[config.mk]
export PLATFORM = asap7
export DESIGN_NAME = wb_regfile
export DESIGN_NICKNAME = d
export VERILOG_FILES = /design/src/rtl/wb_regfile.sv
export SDC_FILE = /design/constraint.sdc
export NUM_CORES = 2
export LEC_CHECK = 0
export BUFFER_PORTS_ARGS = -buffer_cell BUFx2_ASAP7_75t_R
export CORE_UTILIZATION = 40
export CORNER = TC
export DETAILED_ROUTE_END_ITERATION = 7
export PLACE_DENSITY = 0.62
export SLEW_MARGIN = 10
export SYNTH_ARGS = -nofsm -noshare
export SYNTH_HDL_FRONTEND = slang
export SYNTH_SLANG_ARGS = --single-unit
[constraint.sdc]
# times in ps, capacitances in fF
create_clock -name clk_i -period 680 [get_ports clk_i]
set_input_delay 102 -clock clk_i [delete_from_list [all_inputs] [get_ports clk_i]]
set_output_delay 102 -clock clk_i [all_outputs]
set_load 1 [all_outputs]
[src/rtl/wb_regfile.sv]
// Write-back select, 32x32 register file with two async read ports,
// and a committed-write counter for CPI/debug instrumentation.
//
// Ports:
//   clk_i, rst_i       clock; synchronous active-high reset
//   rd_waddr_i         destination register from MEM/WB
//   rd_wena_i          write enable from MEM/WB
//   rd_sel_i           1 = dmem_data_i, 0 = alu_result_i
//   alu_result_i       ALU result from MEM/WB
//   dmem_data_i        load data from MEM/WB
//   rs1_addr_i         ID read address A
//   rs2_addr_i         ID read address B
//   rs1_data_o         read data A
//   rs2_data_o         read data B
//   wb_data_o          selected write-back value (combinational)
//   wb_commit_o        current cycle's write commits (combinational)
//   retire_cnt_o       count of committed writes, wraps
//
// Build option: define REGFILE_BYPASS_EN for write-first reads
// (same-cycle WB->ID hand-off). Default build is read-first.
module wb_regfile #(
  parameter int NREG  = 32,
  parameter int DW    = 32,
  parameter int CNT_W = 32
) (
  input  logic             clk_i,
  input  logic             rst_i,
  input  logic [4:0]       rd_waddr_i,
  input  logic             rd_wena_i,
  input  logic             rd_sel_i,
  input  logic [DW-1:0]    alu_result_i,
  input  logic [DW-1:0]    dmem_data_i,
  input  logic [4:0]       rs1_addr_i,
  input  logic [4:0]       rs2_addr_i,
  output logic [DW-1:0]    rs1_data_o,
  output logic [DW-1:0]    rs2_data_o,
  output logic [DW-1:0]    wb_data_o,
  output logic             wb_commit_o,
  output logic [CNT_W-1:0] retire_cnt_o
);

  logic [DW-1:0]    regs [NREG];
  logic [CNT_W-1:0] cnt_q;

  assign wb_data_o = rd_sel_i ? dmem_data_i : alu_result_i;

  // Writes to x0 never commit, so x0 also never counts.
  assign wb_commit_o = rd_wena_i
                    && (rd_waddr_i != 5'd0)
                    && !rst_i;

  assign retire_cnt_o = cnt_q;

  always_ff @(posedge clk_i) begin
    if (rst_i) begin
      for (int i = 0; i < NREG; i++) begin
        regs[i] <= '0;
      end
      cnt_q <= '0;
    end else if (wb_commit_o) begin
      regs[rd_waddr_i] <= wb_data_o;
      cnt_q            <= cnt_q + CNT_W'(1);
    end
  end

  // x0 reads as zero even when a bypass would match it.
  function automatic logic [DW-1:0] rd_port(
    input logic [4:0] addr
  );
    logic [DW-1:0] d;
    d = '0;
    if (addr != 5'd0) begin
`ifdef REGFILE_BYPASS_EN
      if (wb_commit_o && (addr == rd_waddr_i)) begin
        d = wb_data_o;
      end else begin
        d = regs[addr];
      end
`else
      d = regs[addr];
`endif
    end
    return d;
  endfunction

  always_comb begin
    rs1_data_o = rd_port(rs1_addr_i);
    rs2_data_o = rd_port(rs2_addr_i);
  end

endmodule

Word-level counts from Yosys, hierarchy flattened
Memories as Yosys holds them, arrays and structs flattened. Index checks and enable logic that the tools add are counted.

Register bits after elaboration: 32. Bits in latches: 0. Bits in writable memories: 1024. Bits in read-only memories: 0. Input port bits: 83. Output and inout port bits: 129. Word-level logic and storage cells: 21. Memories: 1.

Add/subtract/negate cells: 1. $mul: 0. Div/mod/pow operators: 0. Order comparisons: 0. Equality and inequality tests: 0. Shifts and indexed selects: 0. Muxes and demuxes: 11. Bitwise operators: 0. Reductions and logical operators: 7.

Memories: regs (depth 32, bits a word 32, rd ports 2, clocked after memory_dff 0, write ports 32, RTL line 42) `logic [DW-1:0] regs [NREG];`.

Operators by type and width (count): $mux W32 (4); $add A32 B1 Y32 const B (1); $reduce_or A32 Y1 (1); $reduce_bool A5 Y1 (3); $mux W1 (6); $mux W5 (1); $logic_and A1 B1 Y1 (2); $logic_not A1 Y1 (1).

Logic depth before layout (Yosys ltp)
Depth in word-level cells: 8. Depth in mapped cells: 10. Mapped depth without buffers: 7.

Worst setup path before layout
No wires, ideal clock.

Path type: input port to output port. Start: input port rs2_addr_i[0]. End: output port rs2_data_o[12]. Arrival: 354.5 ps. Required time: 578.0 ps. Setup slack: 223.5 ps. Stages: 8. Path through: BUFx2 BUFx2 BUFx2 BUFx2 OA211x2 OR3x1 AO32x1 OA211x2.

Longest elaborated chain between the ends: 2.

RTL lines: start: declaration (RTL line 34) `input logic [4:0] rs2_addr_i,`; $mem_v2 Z32 W32 / $reduce_bool A5 Y1 (equally long branches); $mux W32 (*) (RTL line 72) `if (addr != 5'd0) begin`; end: declaration (RTL line 36) `output logic [DW-1:0] rs2_data_o,`.

Every way passes the cells marked *; elsewhere a longest branch is shown, timed or not.

Final worst setup path
Start: input port rs1_addr_i[1]. End: output port rs1_data_o[5].

Longest elaborated chain between the ends: 2.

RTL lines: start: declaration (RTL line 33) `input logic [4:0] rs1_addr_i,`; $mem_v2 Z32 W32 / $reduce_bool A5 Y1 (equally long branches); $mux W32 (*) (RTL line 72); end: declaration (RTL line 35) `output logic [DW-1:0] rs1_data_o,`.

Marked as above.

==> flow_summary.json <==
{
  "worst_pin_slew_ps": 314,
  "finClkSkew_ps": 7.30,
  "async_reset_ff_share_pct": 0,
  "start_util_pct": 40.2,
  "seq_area_frac_synth_pct": 33.2,
  "synth_area_sq_um": 900,
  "worstPathMaxFanout": 75,
  "rows": 175,
  "drc": 0,
  "hold_class": "in2reg",
  "ir_drop_mv": 3.08,
  "ioPinCount": 212,
  "cts_hold_buf": 0,
  "yosysUniqueCellTypes": 32,
  "p_sw_mw": 1.12,
  "ctsLongestPathBuffers": 3,
  "grt_pass1_wl_um": 44000,
  "dieArea_sq_mm": 0.00244,
  "final_layout_size_suffix_gt1_share_pct": 23.6,
  "synth_commonest_cells": "1304 x OR3x1, 1049 x OAI21x1, 1024 x DFFHQNx1",
  "leakage_nw": 860,
  "wire_per_inst_um": 4.24,
  "grt_use_total_pct": 15.2,
  "synth_area_per_cell_sq_um": 0.119,
  "via_count": 75537,
  "start_kind": "input port",
  "hold_viol_final": 0,
  "p_sw_share_pct": 26.7,
  "synth_top_area_cell": "DFFHQNx1",
  "num_antenna_cells": 0,
  "seq_power_share_pct": 43.2,
  "path_clk_slew_ps": 16,
  "maxSlewViolCount": 0,
  "relSlewSlack_pct": 1.91,
  "clkPwrFrac_pct": 40.8,
  "max-cap-violations": 0,
  "yosysWarnings": 1,
  "p_total_mw": 4.20,
  "layout.nets": 7274,
  "viasPerCell": 9.84,
  "yosys-top-cells-area": "DFFHQNx1 33%, OAI21x1 14%, OR3x1 13%",
  "setup_viol": 0,
  "cp-end-kind": "output pin",
  "fin_crit_ps": 640,
  "dp_hpwl_um": 19600,
  "status": "finished clean",
  "die_h_um": 49.4,
  "fp.coreArea_sq_mm": 0.00224,
  "synth_nets": 7657,
  "yosysTopAreaCellShare_pct": 33.2,
  "gp_congestion": 0.595,
  "critPathKind": "in2out",
  "htree_levels": 2,
  "drtPass1Iterations": 5,
  "p_per_area_mw_per_mm2": 4560,
  "worstPathArrival_ps": 538,
  "fin_tns_setup_ps": 0,
  "synth.most_common_cell": "OR3x1",
  "clk_latency_ps": 105,
  "syn2layout_area_growth_pct": 2.37,
  "ys_ff_latch": 1024,
  "die_w_um": 49.4,
  "internal_power_mw": 3.08,
  "fmax_mhz": 1560,
  "grt_max_degree": 202,
  "grt_pass1_vias": 62175,
  "grt_overflow": 0,
  "ant_nets": 0,
  "cts_resized": 0,
  "rsz0062_at_grt": "no",
  "cts_tree": "done",
  "required_ps": 578,
  "synthFlopType": "DFFHQNx1",
  "numCtsBuffers": 58,
  "syn_inst": 7574,
  "min_period_over_period_pct": 94.1,
  "cts.sinks": 1024,
  "initialDrtViolationCount": 2261,
  "root_buffer": "BUFx16f",
  "io_buffers": 211,
  "wl_um": 32500,
  "postCtsSetupRepairBufs": 0,
  "power_frac_comb_pct": 16.0
}
==> cell usage in the layout (no fill, tap or decap), types with 3 or more instances in the layout <==
cell type  count
XNOR2x1        3
AND2x2       317
OR4x1         14
DFFHQNx1    1024
OR5x1         12
BUFx2        211
OR3x1       1304
BUFx8          4
OA211x2      655
AND3x1       138
INVx1        607
AOI21x1        3
INVx3         13
BUFx16f        5
BUFx4f         7
OR2x2         45
INVx4          5
AO22x1         7
INVx6          3
AO32x1         9
NAND2x1      674
BUFx24        63
XNOR2x2       13
BUFx10        18
AO221x1       94
AOI221x1      24
BUFx3        146
NAND3x1        3
AO33x2        12
AO21x1       409
AOI22x1       48
BUFx6f        53
OAI21x1     1049
NOR2x1        98
OA31x2         3
OA21x2       131
==> logic make-up after synthesis <==
| logic type | count (synthesis) | share of synthesized area (%) |
|---|---|---|
| and+or+nand+nor | 2609 | 25.5 |
| AOI/OAI and AO/OA | 2446 | 31.0 |
| buffers and inverters | 1479 | 10.1 |
| DFF | 1024 | 33.2 |
| xor gates and xnor gates | 16 | 0.290 |
==> worst paths after layout <==
path / from / end / slack, ps / cells past startpoint
min: rst_i / regs[28][16] / 52 / 3
max: rs1_addr_i[1] / rs1_data_o[5] / 40 / 8
max reg2reg: retire_cnt_o[4] / retire_cnt_o[29] / 330 / 6
min reg2reg: regs[3][19] / regs[3][19] / 63 / 2
==> critical path: stages <==
cell and delay, ps:
BUFx8 29, BUFx6f 63, OA211x2 77, AO21x1 24, OA211x2 31, OA21x2 29
AO21x1 26, BUFx2 22
==> registers in the layout (all words and copies together) (netlist names) <==
name,flops
retire_cnt_o,32
regs,992
==> layer usage <==
metal | part of all wire [%] | up-vias | global-route usage, % | routed length, um
M7 | 0 | - | 0 | 0
M6 | 0.055 | 0 | 0 | 18
M5 | 3.4 | 21 | 3.36 | 1110
M4 | 16 | 605 | 6.21 | 5350
M3 | 47 | 7318 | 30.1 | 15200
M2 | 33 | 42115 | 34.8 | 10900
M1 | - | 25478 | - | -
==> cell type report <==
type | instances | area (sq um)
Clock buffer | 87 | 30.8
Clock inverter | 17 | 1.72
Fill cell | 10702 | 1320
Inverter | 616 | 27.3
Multi-Input combinational cell | 5071 | 510
Sequential cell | 1024 | 299
Tap cell | 438 | 12.8
Timing Repair Buffer | 420 | 39.4
==> power groups by stage <==
stage	registers (mW)	logic [mW]	clock network (mW)
finish	1.82	0.673	1.71
global route	1.81	0.691	1.76
CTS	1.82	0.659	1.71
detailed placement	1.88	0.657	0
global placement	1.88	0.656	0
floorplan	1.88	0.516	0
==> metrics by stage <==
stage,cell area (sq um),utilization (%),hold WS (ps),std cells,worst slack [ps]
floorplan,900,-,61.3,7574,224
global placement,887,39.6,62.6,7566,82.6
detailed placement,887,39.6,62.6,7566,80.2
CTS,920,41.1,40.8,7670,79.3
global route,921,41.2,49.5,7673,40.3
finish,921,41.2,51.8,7673,40.4
No activity file was read; power rests on OpenSTA's default activity.
